===== src/rtl/cs_fifo_pkg.sv =====
// Shared definitions for the dual-clock FIFO read-side streamer:
// parameter defaults, FSM state encoding and a wrapping counter helper.
package cs_fifo_pkg;

  localparam int unsigned DATA_W_DEF    = 32;
  localparam int unsigned BURST_LEN_DEF = 16;
  localparam int unsigned CNT_W         = 16;
  localparam int unsigned OCC_W         = 2;
  localparam int unsigned WORDS_W       = 32;

  localparam logic [1:0] ST_IDLE   = 2'd0;
  localparam logic [1:0] ST_RUN    = 2'd1;
  localparam logic [1:0] ST_FINISH = 2'd2;

  // Increment that wraps back to zero after reaching last.
  function automatic logic [CNT_W-1:0] wrap_inc(input logic [CNT_W-1:0] v,
                                                input logic [CNT_W-1:0] last);
    return (v == last) ? '0 : v + CNT_W'(1);
  endfunction

endpackage


===== src/rtl/cs_skid_buf.sv =====
// Two-entry skid buffer between the FIFO read port and the output stream.
// The caller guarantees no push into a full buffer unless a pop happens too.
module cs_skid_buf
  import cs_fifo_pkg::*;
#(
  parameter int unsigned DATA_W = DATA_W_DEF
) (
  input  logic              rdclk,
  input  logic              aclr,
  input  logic              push,
  input  logic [DATA_W-1:0] din,
  input  logic              pop,
  output logic [OCC_W-1:0]  occ,
  output logic [DATA_W-1:0] head
);

  logic [DATA_W-1:0] tail;
  logic              pop_ok;

  assign pop_ok = pop && (occ != '0);

  // head always holds the oldest word; tail holds the second when occ == 2
  always_ff @(posedge rdclk or posedge aclr) begin
    if (aclr) begin
      occ  <= '0;
      head <= '0;
      tail <= '0;
    end else begin
      case ({push, pop_ok})
        2'b10: begin
          if (occ == '0) head <= din;
          else           tail <= din;
          occ <= occ + OCC_W'(1);
        end
        2'b01: begin
          head <= tail;
          occ  <= occ - OCC_W'(1);
        end
        2'b11: begin
          if (occ == OCC_W'(1)) begin
            head <= din;
          end else begin
            head <= tail;
            tail <= din;
          end
        end
        default: ;
      endcase
    end
  end

endmodule


===== src/rtl/cs_fifo_reader.sv =====
// Read-side burst fetcher for a dual-clock FIFO: issues reads in bursts of
// BURST_LEN, absorbs the one-cycle read latency and presents a valid/ready stream.
module cs_fifo_reader
  import cs_fifo_pkg::*;
#(
  parameter int unsigned DATA_W    = DATA_W_DEF,
  parameter int unsigned BURST_LEN = BURST_LEN_DEF
) (
  input  logic               rdclk,
  input  logic               aclr,
  input  logic               enable,
  input  logic               rdempty,
  input  logic [DATA_W-1:0]  q,
  output logic               rdreq,
  output logic [DATA_W-1:0]  m_data,
  output logic               m_valid,
  input  logic               m_ready,
  output logic               m_last,
  output logic               busy,
  output logic [WORDS_W-1:0] words_out
);

  localparam logic [CNT_W-1:0] LAST_BEAT = CNT_W'(BURST_LEN - 1);

  logic [1:0]       state;
  logic [1:0]       state_nxt;
  logic [CNT_W-1:0] issue_cnt;
  logic [CNT_W-1:0] issue_cnt_nxt;
  logic [CNT_W-1:0] beat_cnt;
  logic             inflight;
  logic [OCC_W-1:0] occ;
  logic             pop;
  logic [2:0]       pending;

  assign m_valid = (occ != '0);
  assign pop     = m_valid && m_ready;

  // Words that will sit in the buffer after this edge, before any new read.
  assign pending = 3'(occ) + 3'(inflight) - 3'(pop);
  assign rdreq   = (state != ST_IDLE) && !rdempty && (pending < 3'd2);

  assign issue_cnt_nxt = rdreq ? wrap_inc(issue_cnt, LAST_BEAT) : issue_cnt;

  assign m_last = m_valid && (beat_cnt == LAST_BEAT);
  assign busy   = (state != ST_IDLE) || m_valid || inflight;

  always_ff @(posedge rdclk or posedge aclr) begin
    if (aclr) state <= ST_IDLE;
    else      state <= state_nxt;
  end

  // Leaving RUN looks at the post-read count so a read landing in the same
  // cycle as enable falling is still completed as a whole burst.
  always_comb begin
    state_nxt = state;
    case (state)
      ST_IDLE: begin
        if (enable) state_nxt = ST_RUN;
      end
      ST_RUN: begin
        if (!enable) state_nxt = (issue_cnt_nxt == '0) ? ST_IDLE : ST_FINISH;
      end
      ST_FINISH: begin
        if (rdreq && (issue_cnt == LAST_BEAT)) state_nxt = ST_IDLE;
      end
      default: state_nxt = ST_IDLE;
    endcase
  end

  always_ff @(posedge rdclk or posedge aclr) begin
    if (aclr) begin
      issue_cnt <= '0;
      beat_cnt  <= '0;
      inflight  <= 1'b0;
      words_out <= '0;
    end else begin
      issue_cnt <= issue_cnt_nxt;
      inflight  <= rdreq;
      if (pop) begin
        beat_cnt  <= wrap_inc(beat_cnt, LAST_BEAT);
        words_out <= words_out + WORDS_W'(1);
      end
    end
  end

  cs_skid_buf #(
    .DATA_W(DATA_W)
  ) u_skid (
    .rdclk(rdclk),
    .aclr (aclr),
    .push (inflight),
    .din  (q),
    .pop  (pop),
    .occ  (occ),
    .head (m_data)
  );

endmodule


===== config.mk =====
export PLATFORM = asap7
export DESIGN_NAME = cs_fifo_reader
export DESIGN_NICKNAME = d
export VERILOG_FILES = /design/src/rtl/cs_fifo_pkg.sv /design/src/rtl/cs_skid_buf.sv /design/src/rtl/cs_fifo_reader.sv
export SDC_FILE = /design/constraint.sdc
export NUM_CORES = 1
export LEC_CHECK = 0
export BUFFER_PORTS_ARGS = -buffer_cell BUFx4_ASAP7_75t_R
export CORE_MARGIN = 1
export CORE_UTILIZATION = 35
export CORNER = BC
export CTS_CLUSTER_DIAMETER = 50
export DETAILED_ROUTE_END_ITERATION = 7
export SLEW_MARGIN = 20
export SYNTH_ARGS = -nofsm -noshare
export SYNTH_HDL_FRONTEND = slang
export SYNTH_SLANG_ARGS = --single-unit

===== constraint.sdc =====
# times in ps, capacitances in fF
create_clock -name rdclk -period 540 [get_ports rdclk]
set_input_delay 27 -clock rdclk [delete_from_list [all_inputs] [get_ports rdclk]]
set_output_delay 27 -clock rdclk [all_outputs]
set_load 5 [all_outputs]

# == Word-level counts from Yosys, hierarchy flattened ==
# Index checks and enable logic that the tools add are counted.
# totals
regBits,133
latch_bits,0
ram_bits,0
rom_bits,0
in_bits,37
out_inout_bits,68
elab_cells,65
mem_count,0
# op_classes
add_sub_neg,7
n_mul,0
div_mod_pow,0
magnitude_cmp,1
n_eq_ne,14
shift,0
muxes,15
n_bitwise,0
n_reduce_logical,20
# ops
cell,count
$mux 32,4
$pmux 32 s3,1
$pmux 32 s2,1
$mux 16,3
$add 16x1->16 const B,2
$add 32x1->32 const B,1
$eq 16x4->1 const B,2
$logic_not 16->1,1
$ne 2x2->1 const B,5
$mux 2,4
$reduce_bool 2->1,4
$eq 2x1->1 const B,3
$eq 2x2->1 const B,3
$logic_and 1x1->1,6
$pmux 2 s3,1
$reduce_and 3->1,2
$logic_not 2->1,2
$pmux 2 s2,1
$add 2x1->3,1
$lt 3x2->1 const B,1
$reduce_bool 3->1,1
$sub 3x1->3,1
$add 2x1->2 const B,1
$logic_or 1x1->1,2
4 further kinds,4

# == Longest topological paths before layout ==
# Gate-level depths: netlist of the first run.
# logic_depth
ltp_word,10
mapped_depth,9
ltp_nobuf,7

# == Modules after synthesis ==
# From an unflattened synthesis of the first run, not the netlist that was laid out.
# unflattened
hier_cells,577
hier_area_um2,94.128
# modules_own_cells
module,instances,cells_each,area_each_um2,seq_area_each_um2
cs_fifo_reader,1,312,49.718,25.398
cs_skid_buf,1,265,44.411,25.019

# == Worst setup path after synthesis of the first run ==
# Ideal clock, no wire load.
# synth_timing
path_type,register -> register
start,register u_skid.occ[0]
end,register words_out[29]
setup_ps,15.6
t_arrival_ps,268.4
required_ps,524.4
path_slack_ps,256.1
path_stages_with_launch,10
n_path_buf,2
period_less_slack_ps,283.9
path_cell_list,DFFASRHQNx1 BUFx6f AND2x4 OR5x1 BUFx3 OR3x1 OR3x1 OR4x2 OR5x1 XNOR2x1
# synth_via
elab_chain_cells,2
# synth_rtl
element,line_no,source
start: declaration,cs_skid_buf.sv:13,"output logic [OCC_W-1:0] occ,"
start signal: assignment,cs_skid_buf.sv:33,occ <= occ + OCC_W'(1);
start signal: assignment,cs_skid_buf.sv:37,occ <= occ - OCC_W'(1);
$reduce_bool 2->1,cs_fifo_reader.sv:35,assign m_valid = (occ != '0);
$logic_and 1x1->1,cs_fifo_reader.sv:36,assign pop = m_valid && m_ready;
end signal: assignment,cs_fifo_reader.sv:81,words_out <= words_out + WORDS_W'(1);
end: declaration,cs_fifo_reader.sv:20,output logic [WORDS_W-1:0] words_out
# Every way passes these cells.
# A chain may end at the register's enable or synchronous reset.

# == Worst setup path after layout of the first run ==
# layout_timing
start,register u_skid.occ[1]
end,register words_out[29]
# Same word-level chain as after synthesis.

==> results of run 1 <==
-- layer usage --
metal	up-vias	share of wire, %	GRT usage, %
M1	2500	-	-
M2	3781	41	15.63
M3	283	49	13.37
M4	86	6.7	2.000
M5	0	3.8	2.555
M6	0	0	0
M7	-	0	0
-- through the flow --
stage / instances / cell area, um2
finish: 1047 / 124.6
global route: 1047 / 124.6
CTS: 1047 / 124.6
detailed placement: 946 / 114.6
global placement: 944 / 114.0
floorplan: 745 / 101.8
-- final timing paths --
check	from	endpoint	slack, ps	depth (start not counted)
setup / recovery	u_skid.occ[1]	words_out[29]	223	7
hold / removal	m_ready	u_skid.occ[1]	4	4
setup reg to reg	u_skid.occ[1]	words_out[29]	223	7
hold reg to reg	words_out[31]	words_out[31]	42	2
max in group asynchronous	aclr	words_out[3]	419	6
min in group asynchronous	aclr	u_skid.tail[2]	7	4
-- power by group through the flow --
stage	sequential, mW	combinational [mW]	clock, mW
floorplan	0.690	0.697	0
global placement	0.712	0.848	0
detailed placement	0.712	0.853	0
CTS	0.705	0.867	0.390
global route	0.715	0.900	0.403
finish	0.705	0.861	0.384
-- cell type report --
cell class / count / area [um2]
tie cells: 133 / 5.817
clock inverters: 10 / 0.8456
repair buffers: 176 / 16.43
well taps: 122 / 3.558
flip-flops and latches: 133 / 50.42
inverters: 84 / 3.703
clock buffers: 22 / 4.155
multi-input cells: 367 / 39.70
fillers: 1435 / 147.5
-- cells in the final DEF, fill, tap and decap left out, types with 3 or more instances in the layout --
master                   count
NOR2x1_ASAP7_75t_R          10
DFFASRHQNx1_ASAP7_75t_R    133
AND4x1_ASAP7_75t_R           9
AND5x1_ASAP7_75t_R           3
BUFx2_ASAP7_75t_R           71
XOR2x2_ASAP7_75t_R          15
AND2x2_ASAP7_75t_R          11
NAND2x1_ASAP7_75t_R         70
AO21x1_ASAP7_75t_R          38
AND3x1_ASAP7_75t_R           4
BUFx4_ASAP7_75t_R          105
TIEHIx1_ASAP7_75t_R        133
OR4x1_ASAP7_75t_R           22
OR5x1_ASAP7_75t_R            7
NOR3x1_ASAP7_75t_R           3
OA211x2_ASAP7_75t_R         33
OR2x2_ASAP7_75t_R           10
OAI21x1_ASAP7_75t_R         14
INVx1_ASAP7_75t_R           83
BUFx10_ASAP7_75t_R          16
INVx3_ASAP7_75t_R            6
XNOR2x2_ASAP7_75t_R         38
INVx5_ASAP7_75t_R            3
OR3x1_ASAP7_75t_R           32
OA21x2_ASAP7_75t_R          35
-- sequential cells by signal, summed over array words and instances, names as in the netlist --
| register | flops |
|---|---|
| issue_cnt | 16 |
| words_out | 32 |
| beat_cnt | 16 |
| u_skid.occ | 2 |
| u_skid.head | 32 |
| state | 2 |
| inflight | 1 |
| u_skid.tail | 32 |
-- critical path: stages (launching register included) --
cell and delay [ps]:
DFFASRHQNx1_ASAP7_75t_R 65, AND2x4_ASAP7_75t_R 27, OR5x1_ASAP7_75t_R 50, OR3x1_ASAP7_75t_R 36, OR3x1_ASAP7_75t_R 29, OR4x2_ASAP7_75t_R 40
OR5x1_ASAP7_75t_R 41, XNOR2x1_ASAP7_75t_R 11
-- cell families after synthesis --
family / after synthesis
AO/OA/AOI/OAI: 128
XOR/XNOR: 55
buffers and inverters: 112
flip-flops: 133
other: 1
AND/OR/NAND/NOR: 184
==> run summary, run 1 <==
==========================================================================================
Relative max-transition margin ..............................................       20.62%
Max-cap check violation count ...............................................            0
Clock edge transition at the registers on the reported setup and hold paths .        12 ps
Vias after detailed routing .................................................        6,650
Adder-cell share of the synthesized area ....................................           0%
Xor/xnor share of the synthesized area ......................................       9.215%
Placeable core area .........................................................    272.2 um2
Tmin final ..................................................................     316.7 ps
Simple-gate share of the synthesized area ...................................       17.85%
Height of the die ...........................................................     18.56 um
Largest family of logic cells by synthesized area ........................... simple AND/OR/NAND/NOR gates
Warning count from the yosys run ............................................            1
Number of H-tree levels .....................................................            4
Antenna Violating Nets Remaining ............................................            0
Nets@finish .................................................................          949
Total length of routed wires ................................................     1.865 mm
Combinational group share of total power ....................................        44.1%
Number of antenna cells inserted ............................................            0
Clock latency at the later pin of the worst-skew pair .......................        63 ps
Critical Path Fanout Max ....................................................            9
DRT iter0 DRCs ..............................................................          157
Clock Sink Count ............................................................          133
Number of failing hold endpoints at the final stage .........................            0
Boundary pin count ..........................................................          105
Tightest Pin Transition .....................................................     254.0 ps
Worst min-delay path category ...............................................    in -> reg
Synthesis-to-finish area growth .............................................       29.77%
Crit start category .........................................................         flop
Aggregate global-route resource usage .......................................       6.806%
M3 WL post-DR ...............................................................       905 um
Data required time of the worst path ........................................       588 ps
Initial DRT Pass Iterations .................................................            3
Maximum number of pins on one net before global-route repair ................           65
Routed wire length on M4 ....................................................       125 um
Routed vias/inst ............................................................        6.351
Setup repair after global routing missed its margin .........................        false
Internal Power ..............................................................     1.238 mW
Synth area leaders .......................................................... DFFASRHQNx1_ASAP7_75t_R (52%), NAND2x1_ASAP7_75t_R (6.4%), XNOR2x2_ASAP7_75t_R (6.3%)
Area of the mapped netlist ..................................................    96.04 um2
Mean instance size in the synthesized netlist ...............................   0.1567 um2
Worst slack on hold paths ...................................................     4.260 ps
Std-Cell Rows ...............................................................           61
Number of instances in the synthesized netlist ..............................          613
Clock tree from TritonCTS ...................................................        built
Clock group share of total power ............................................        19.7%
Switching Share .............................................................       36.49%
Share of the synthesized area in the top cell type ..........................       52.50%
Total die area ..............................................................    344.6 um2
Final sum of negative setup slack ...........................................         0 ps
Proportion of register bits with asynchronous set or reset after synthesis ..       100.0%
CP Data Arrival Time ........................................................       364 ps
Portion of total power attributed to sequential cells .......................        36.2%
Maximum buffer depth of the clock tree ......................................            2
First-pass GRT wire length ..................................................     3.064 mm
Pins over their slew limit ..................................................            0
Number of setup buffers added after CTS .....................................            0
F_max .......................................................................     3158 MHz
Post-CTS Hold Fix Bufs ......................................................           69
Layout Skew .................................................................     4.228 ps
Synth cell count leaders .................................................... DFFASRHQNx1_ASAP7_75t_R (133), INVx1_ASAP7_75t_R (84), NAND2x1_ASAP7_75t_R (70), AO21x1_ASAP7_75t_R (39), XNOR2x2_ASAP7_75t_R (38)
Portion of the clock cycle consumed by the worst path in the final layout ...       58.65%
Vias in the first global route ..............................................        6,355
Net Sw Power ................................................................    0.7113 mW
Post-synthesis compound-gate area fraction ..................................       14.19%
Count of cell types in the netlist ..........................................           32
Total of endpoints with negative setup slack in the final report ............            0
Static Leakage ..............................................................     63.09 nW
Final estimated routing congestion in global placement ......................       0.5233
# port buffers ..............................................................          104
Fraction of layout instances using a drive strength above 1 .................       38.70%
Die width ...................................................................     18.56 um
Wire length per cell ........................................................     1.781 um
Number of CTS-inserted buffers ..............................................           17
Most frequently used cell type in the post-synthesis netlist ................ DFFASRHQNx1_ASAP7_75t_R
M2 Wirelength ...............................................................       763 um
Overall power of the completed layout .......................................     1.949 mW
Initial core utilization ....................................................       35.29%
Kind of end point of the critical path ......................................         flop
Sequential area share after synthesis .......................................       52.50%
Power density over the cells ................................................ 15,640 nW/um2
VDD IR-drop max .............................................................     5.794 mV
Primary FF master, synth .................................................... DFFASRHQNx1_ASAP7_75t_R
Post_cts resized ............................................................            0
Total of flip-flops plus latches after synthesis ............................          133
Final critical-path setup slack .............................................     223.3 ps
Core Util, Final ............................................................       45.79%
Worst slack after detailed placement ........................................     226.7 ps
Root Buffer Master .......................................................... BUFx4_ASAP7_75t_R
Worst Path Class, Setup .....................................................   reg -> reg
Total congestion overflow ...................................................            0
Post-detail-place hpwl ......................................................     1.251 mm
Biggest area consumer among synthesized cells ............................... DFFASRHQNx1_ASAP7_75t_R
Remaining routing DRC violations ............................................            0
Result of the run ........................................................... finished clean
==========================================================================================
Note: power is estimated with default switching activity, not from simulation.
==> inputs of run 2 (changes only) <==
--- a/config.mk
+++ b/config.mk
@@ -5,6 +5,7 @@
 export SDC_FILE = /design/constraint.sdc
 export NUM_CORES = 1
 export LEC_CHECK = 0
+export ABC_AREA = 1
 export BUFFER_PORTS_ARGS = -buffer_cell BUFx4_ASAP7_75t_R
 export CORE_MARGIN = 1
 export CORE_UTILIZATION = 35
==> constraint.sdc (replaced) <==
# times in ps, capacitances in fF
create_clock -name rdclk -period 280 [get_ports rdclk]
set_input_delay 14 -clock rdclk [delete_from_list [all_inputs] [get_ports rdclk]]
set_output_delay 14 -clock rdclk [all_outputs]
set_load 5 [all_outputs]
==> run 2 against run 1 <==
  * Utilization shrank 0.15 points
  * Critical endpoint is now state[1]
  * Clock skew rose by 1.5 ps
  * Worst hold slack lost 3.6 ps
  * Die area rose by 8.7%
  * Combinational power up 89%
  * Worst setup slack worse by 200 ps
  * Critical path depth grew 3
  * Clock-buffer cell count is 2 lower
  * Routed wire length increased by 17%
==> run summary, run 2 <==
==========================================================================================
Portion of the clock cycle consumed by the worst path in the final layout ...       90.54%   was 58.65%
Pins over their slew limit ..................................................            0   unchanged
Most frequently used cell type in the post-synthesis netlist ................ INVx1_ASAP7_75t_R   was DFFASRHQNx1_ASAP7_75t_R
Critical Path Fanout Max ....................................................           11   was 9
Total of endpoints with negative setup slack in the final report ............            0   unchanged
Antenna Violating Nets Remaining ............................................            0   unchanged
Combinational group share of total power ....................................        46.4%   was 44.1%
Storage element area ........................................................    50.42 um2   unchanged
Flop2flop setup slack .......................................................        26 ps   was 223 ps
Proportion of register bits with asynchronous set or reset after synthesis ..       100.0%   unchanged
Clock edge transition at the registers on the reported setup and hold paths .        12 ps   about the same
Post-detail-place hpwl ......................................................     1.494 mm   was 1.251 mm
Synth cell count leaders .................................................... INVx1_ASAP7_75t_R (155), DFFASRHQNx1_ASAP7_75t_R (133), AND3x1_ASAP7_75t_R (76), NOR2x1_ASAP7_75t_R (70), NAND2x1_ASAP7_75t_R (55)   was DFFASRHQNx1_ASAP7_75t_R (133), INVx1_ASAP7_75t_R (84), NAND2x1_ASAP7_75t_R (70), AO21x1_ASAP7_75t_R (39), XNOR2x2_ASAP7_75t_R (38)
Data required time of the worst path ........................................       327 ps   was 588 ps
Filler cell count ...........................................................        1,552   was 1,435
Total length of routed wires ................................................     2.180 mm   was 1.865 mm
Placeable core area .........................................................    293.9 um2   was 272.2 um2
Boundary pin count ..........................................................          105   unchanged
Post-synthesis compound-gate area fraction ..................................       12.70%   was 14.19%
# port buffers ..............................................................          104   unchanged
R2R cell count ..............................................................           10   was 7
Routed vias/inst ............................................................        6.257   was 6.351
Biggest area consumer among synthesized cells ............................... DFFASRHQNx1_ASAP7_75t_R   unchanged
Synthesis-to-finish area growth .............................................       27.30%   was 29.77%
Crit start category .........................................................         flop   unchanged
Synth area leaders .......................................................... DFFASRHQNx1_ASAP7_75t_R (48%), INVx1_ASAP7_75t_R (6.4%), AND3x1_ASAP7_75t_R (6.3%)   was DFFASRHQNx1_ASAP7_75t_R (52%), NAND2x1_ASAP7_75t_R (6.4%), XNOR2x2_ASAP7_75t_R (6.3%)
Net Sw Power ................................................................     1.377 mW   was 0.7113 mW
Area of the mapped netlist ..................................................    105.4 um2   was 96.04 um2
Portion of total power attributed to sequential cells .......................        32.4%   was 36.2%
Primary FF master, synth .................................................... DFFASRHQNx1_ASAP7_75t_R   unchanged
Initial DRT Pass Iterations .................................................            4   was 3
VDD IR-drop max .............................................................     6.933 mV   was 5.794 mV
Footprint of the multi-input gates ..........................................    44.75 um2   was 39.70 um2
Worst Path Class, Setup .....................................................   reg -> reg   unchanged
Mean instance size in the synthesized netlist ...............................   0.1400 um2   was 0.1567 um2
Max-cap check violation count ...............................................            0   unchanged
Post_cts resized ............................................................            0   unchanged
Top library cells by usage in the layout, fill and taps aside ............... INVx1_ASAP7_75t_R (154), DFFASRHQNx1_ASAP7_75t_R (133), TIEHIx1_ASAP7_75t_R (133)   was DFFASRHQNx1_ASAP7_75t_R (133), TIEHIx1_ASAP7_75t_R (133), BUFx4_ASAP7_75t_R (105)
Vias in the first global route ..............................................        7,040   was 6,355
First element of the critical path .......................................... u_skid.occ[0]   was u_skid.occ[1]
Sequential area share after synthesis .......................................       47.84%   was 52.50%
Nets@finish .................................................................        1,094   was 949
Total congestion overflow ...................................................            0   unchanged
Maximum buffer depth of the clock tree ......................................            2   unchanged
Aggregate global-route resource usage .......................................       7.365%   was 6.806%
Critical register-to-register path endpoint .................................     state[1]   was words_out[29]
Number of antenna cells inserted ............................................            0   unchanged
Adder-cell share of the synthesized area ....................................           0%   unchanged
Root Buffer Master .......................................................... BUFx4_ASAP7_75t_R   unchanged
CP delay by family, top ..................................................... simple AND/OR/NAND/NOR gates   unchanged
Static Leakage ..............................................................     66.44 nW   was 63.09 nW
Height of the die ...........................................................     19.35 um   was 18.56 um
Maximum number of pins on one net before global-route repair ................           47   was 65
Most common library cell in the layout ignoring fill and taps ............... INVx1_ASAP7_75t_R
Number of instances in the synthesized netlist ..............................          753   was 613
CP Data Arrival Time ........................................................       300 ps   was 364 ps
Internal Power ..............................................................     2.136 mW   was 1.238 mW
Clock latency at the later pin of the worst-skew pair .......................        64 ps   was 63 ps
Vias after detailed routing .................................................        7,483   was 6,650
CP bufs+invs ................................................................            1   was 0
Kind of end point of the critical path ......................................         flop   unchanged
Share of the synthesized area in the top cell type ..........................       47.84%   was 52.50%
Standard cell with the maximum stage delay on the critical path ............. DFFASRHQNx1_ASAP7_75t_R   unchanged
Count of cell types in the netlist ..........................................           34   was 32
Fraction of layout instances using a drive strength above 1 .................       28.04%   was 38.70%
Total die area ..............................................................    374.5 um2   was 344.6 um2
Simple-gate share of the synthesized area ...................................       23.52%   was 17.85%
Switching Share .............................................................       39.20%   was 36.49%
Worst min-delay path category ...............................................  in -> async   was in -> reg
Relative max-transition margin ..............................................       64.68%   was 20.62%
Cell chain of the critical path ............................................. AND2x2 -> OAI21x1 -> INVx2 -> NAND2x2 -> XNOR2x2 -> NAND2x1 -> NOR2x1 -> NAND2x1 -> OAI21x1 -> NAND2x2   was AND2x4 -> OR5x1 -> OR3x1 -> OR3x1 -> OR4x2 -> OR5x1 -> XNOR2x1
Wire length per cell ........................................................     1.823 um   was 1.781 um
Result of the run ........................................................... finished clean   unchanged
Std-Cell Rows ...............................................................           63   was 61
Reg2reg start ............................................................... u_skid.occ[0]   was u_skid.occ[1]
Layout Skew .................................................................     5.690 ps   was 4.228 ps
Top Registers ............................................................... u_skid.head: 32 flops, u_skid.tail: 32 flops, words_out: 32 flops   unchanged
Number of failing hold endpoints at the final stage .........................            0   unchanged
Clock Sink Count ............................................................          133   unchanged
Warning count from the yosys run ............................................            1   unchanged
Number of H-tree levels .....................................................            4   unchanged
Die width ...................................................................     19.35 um   was 18.56 um
Xor/xnor share of the synthesized area ......................................       6.240%   was 9.215%
Power density over the cells ................................................ 26,190 nW/um2   was 15,640 nW/um2
Number of CTS-inserted buffers ..............................................           17   unchanged
Setup repair after global routing missed its margin .........................        false   unchanged
Final estimated routing congestion in global placement ......................       0.5613   was 0.5233
Tmin final ..................................................................     253.5 ps   was 316.7 ps
DRT iter0 DRCs ..............................................................          187   was 157
Largest family of logic cells by synthesized area ........................... simple AND/OR/NAND/NOR gates   unchanged
Final sum of negative setup slack ...........................................         0 ps   unchanged
Biggest cell delay along the critical path ..................................        61 ps   was 65 ps
Total of flip-flops plus latches after synthesis ............................          133   unchanged
Initial core utilization ....................................................       35.85%   was 35.29%
Clock tree from TritonCTS ...................................................        built   unchanged
F_max .......................................................................     3945 MHz   was 3158 MHz
Overall power of the completed layout .......................................     3.513 mW   was 1.949 mW
Tightest Pin Transition .....................................................     113.0 ps   was 254.0 ps
Remaining routing DRC violations ............................................            0   unchanged
Clock group share of total power ............................................        21.3%   was 19.7%
First-pass GRT wire length ..................................................     3.517 mm   was 3.064 mm
==========================================================================================
[run 2: cell types whose count changed in the layout (fill, tap and decap cells not counted), moves of 10 or more]
cell	previous run	this run
AND3x1_ASAP7_75t_R	4	76
AO21x1_ASAP7_75t_R	38	49
AO221x1_ASAP7_75t_R	0	27
AOI21x1_ASAP7_75t_R	1	17
BUFx3_ASAP7_75t_R	0	10
INVx1_ASAP7_75t_R	83	154
NAND2x1_ASAP7_75t_R	70	55
NOR2x1_ASAP7_75t_R	10	70
OA211x2_ASAP7_75t_R	33	0
OA21x2_ASAP7_75t_R	35	10
OR3x1_ASAP7_75t_R	32	1
OR4x1_ASAP7_75t_R	22	7
XNOR2x2_ASAP7_75t_R	38	6
XOR2x2_ASAP7_75t_R	15	35
[run 2: what timing repair did]
action / CTS / global route
hold endpoints to repair: 112 / 2
hold buffers: 72 / 2
setup buffers: 0 / 0
[run 2: worst register-to-register path: stages (launching register included)]
cell and delay, ps:
DFFASRHQNx1_ASAP7_75t_R 61, AND2x2_ASAP7_75t_R 28, OAI21x1_ASAP7_75t_R 15, INVx2_ASAP7_75t_R 17, NAND2x2_ASAP7_75t_R 32, XNOR2x2_ASAP7_75t_R 37
NAND2x1_ASAP7_75t_R 11, NOR2x1_ASAP7_75t_R 10, NAND2x1_ASAP7_75t_R 10, OAI21x1_ASAP7_75t_R 11, NAND2x2_ASAP7_75t_R 8
[run 2: final cells by class]
cell class | instances | share of cell area [%]
inverter | 159 | 5.249
tap | 126 | 2.739
tie | 133 | 4.336
multi-input combinational | 423 | 33.35
sequential | 133 | 37.58
clock inverter | 12 | 0.9890
clock buffer | 20 | 2.945
timing repair buffer | 190 | 12.80
[run 2: logic make-up (layout without fill, tap and decap cells)]
group	after synthesis	in the layout
and+or+nand+nor	261	261
buffers and inverters	196	381
DFF	133	133
AOI/OAI and AO/OA	121	121
xor gates and xnor gates	41	41
other	1	133
[run 2: metrics by stage]
step,hold WS (ps),std cells,util (%),cell area [um2],setup slack [ps]
floorplan,15.48,885,-,111.2,18.19
global placement,33.69,1090,42.01,123.5,34.79
detailed placement,34.06,1090,42.01,123.5,31.98
CTS,1.048,1194,45.59,134.0,28.30
global route,0.09812,1196,45.64,134.2,19.44
finish,0.6686,1196,45.64,134.2,26.49
[run 2: metal layers]
metal / vias to the layer above / GRT usage (%) / wire length [um]
M7: - / 0 / 0
M6: 0 / 0 / 0
M5: 0 / 1.929 / 65
M4: 81 / 1.994 / 161
M3: 372 / 14.51 / 1045
M2: 4165 / 17.63 / 907
M1: 2865 / - / -
[run 2: power by group through the flow]
stage               clock, mW  sequential, mW  combinational [mW]
floorplan                   0            1.12                1.34
global placement            0            1.15                1.61
detailed placement          0            1.15                1.61
CTS                     0.763            1.14                1.64
global route            0.784            1.15                1.71
finish                  0.747            1.14                1.63
[run 2: worst max-delay path by stage]
| stage | to | slack (ps) | depth (start not counted) |
|---|---|---|---|
| floorplan | beat_cnt[0] | 18 | 1 |
| global placement | state[1] | 35 | 10 |
| detailed placement | state[1] | 32 | 10 |
| CTS | state[1] | 28 | 10 |
| global route | rdreq | 19 | 5 |
| finish | state[1] | 26 | 10 |
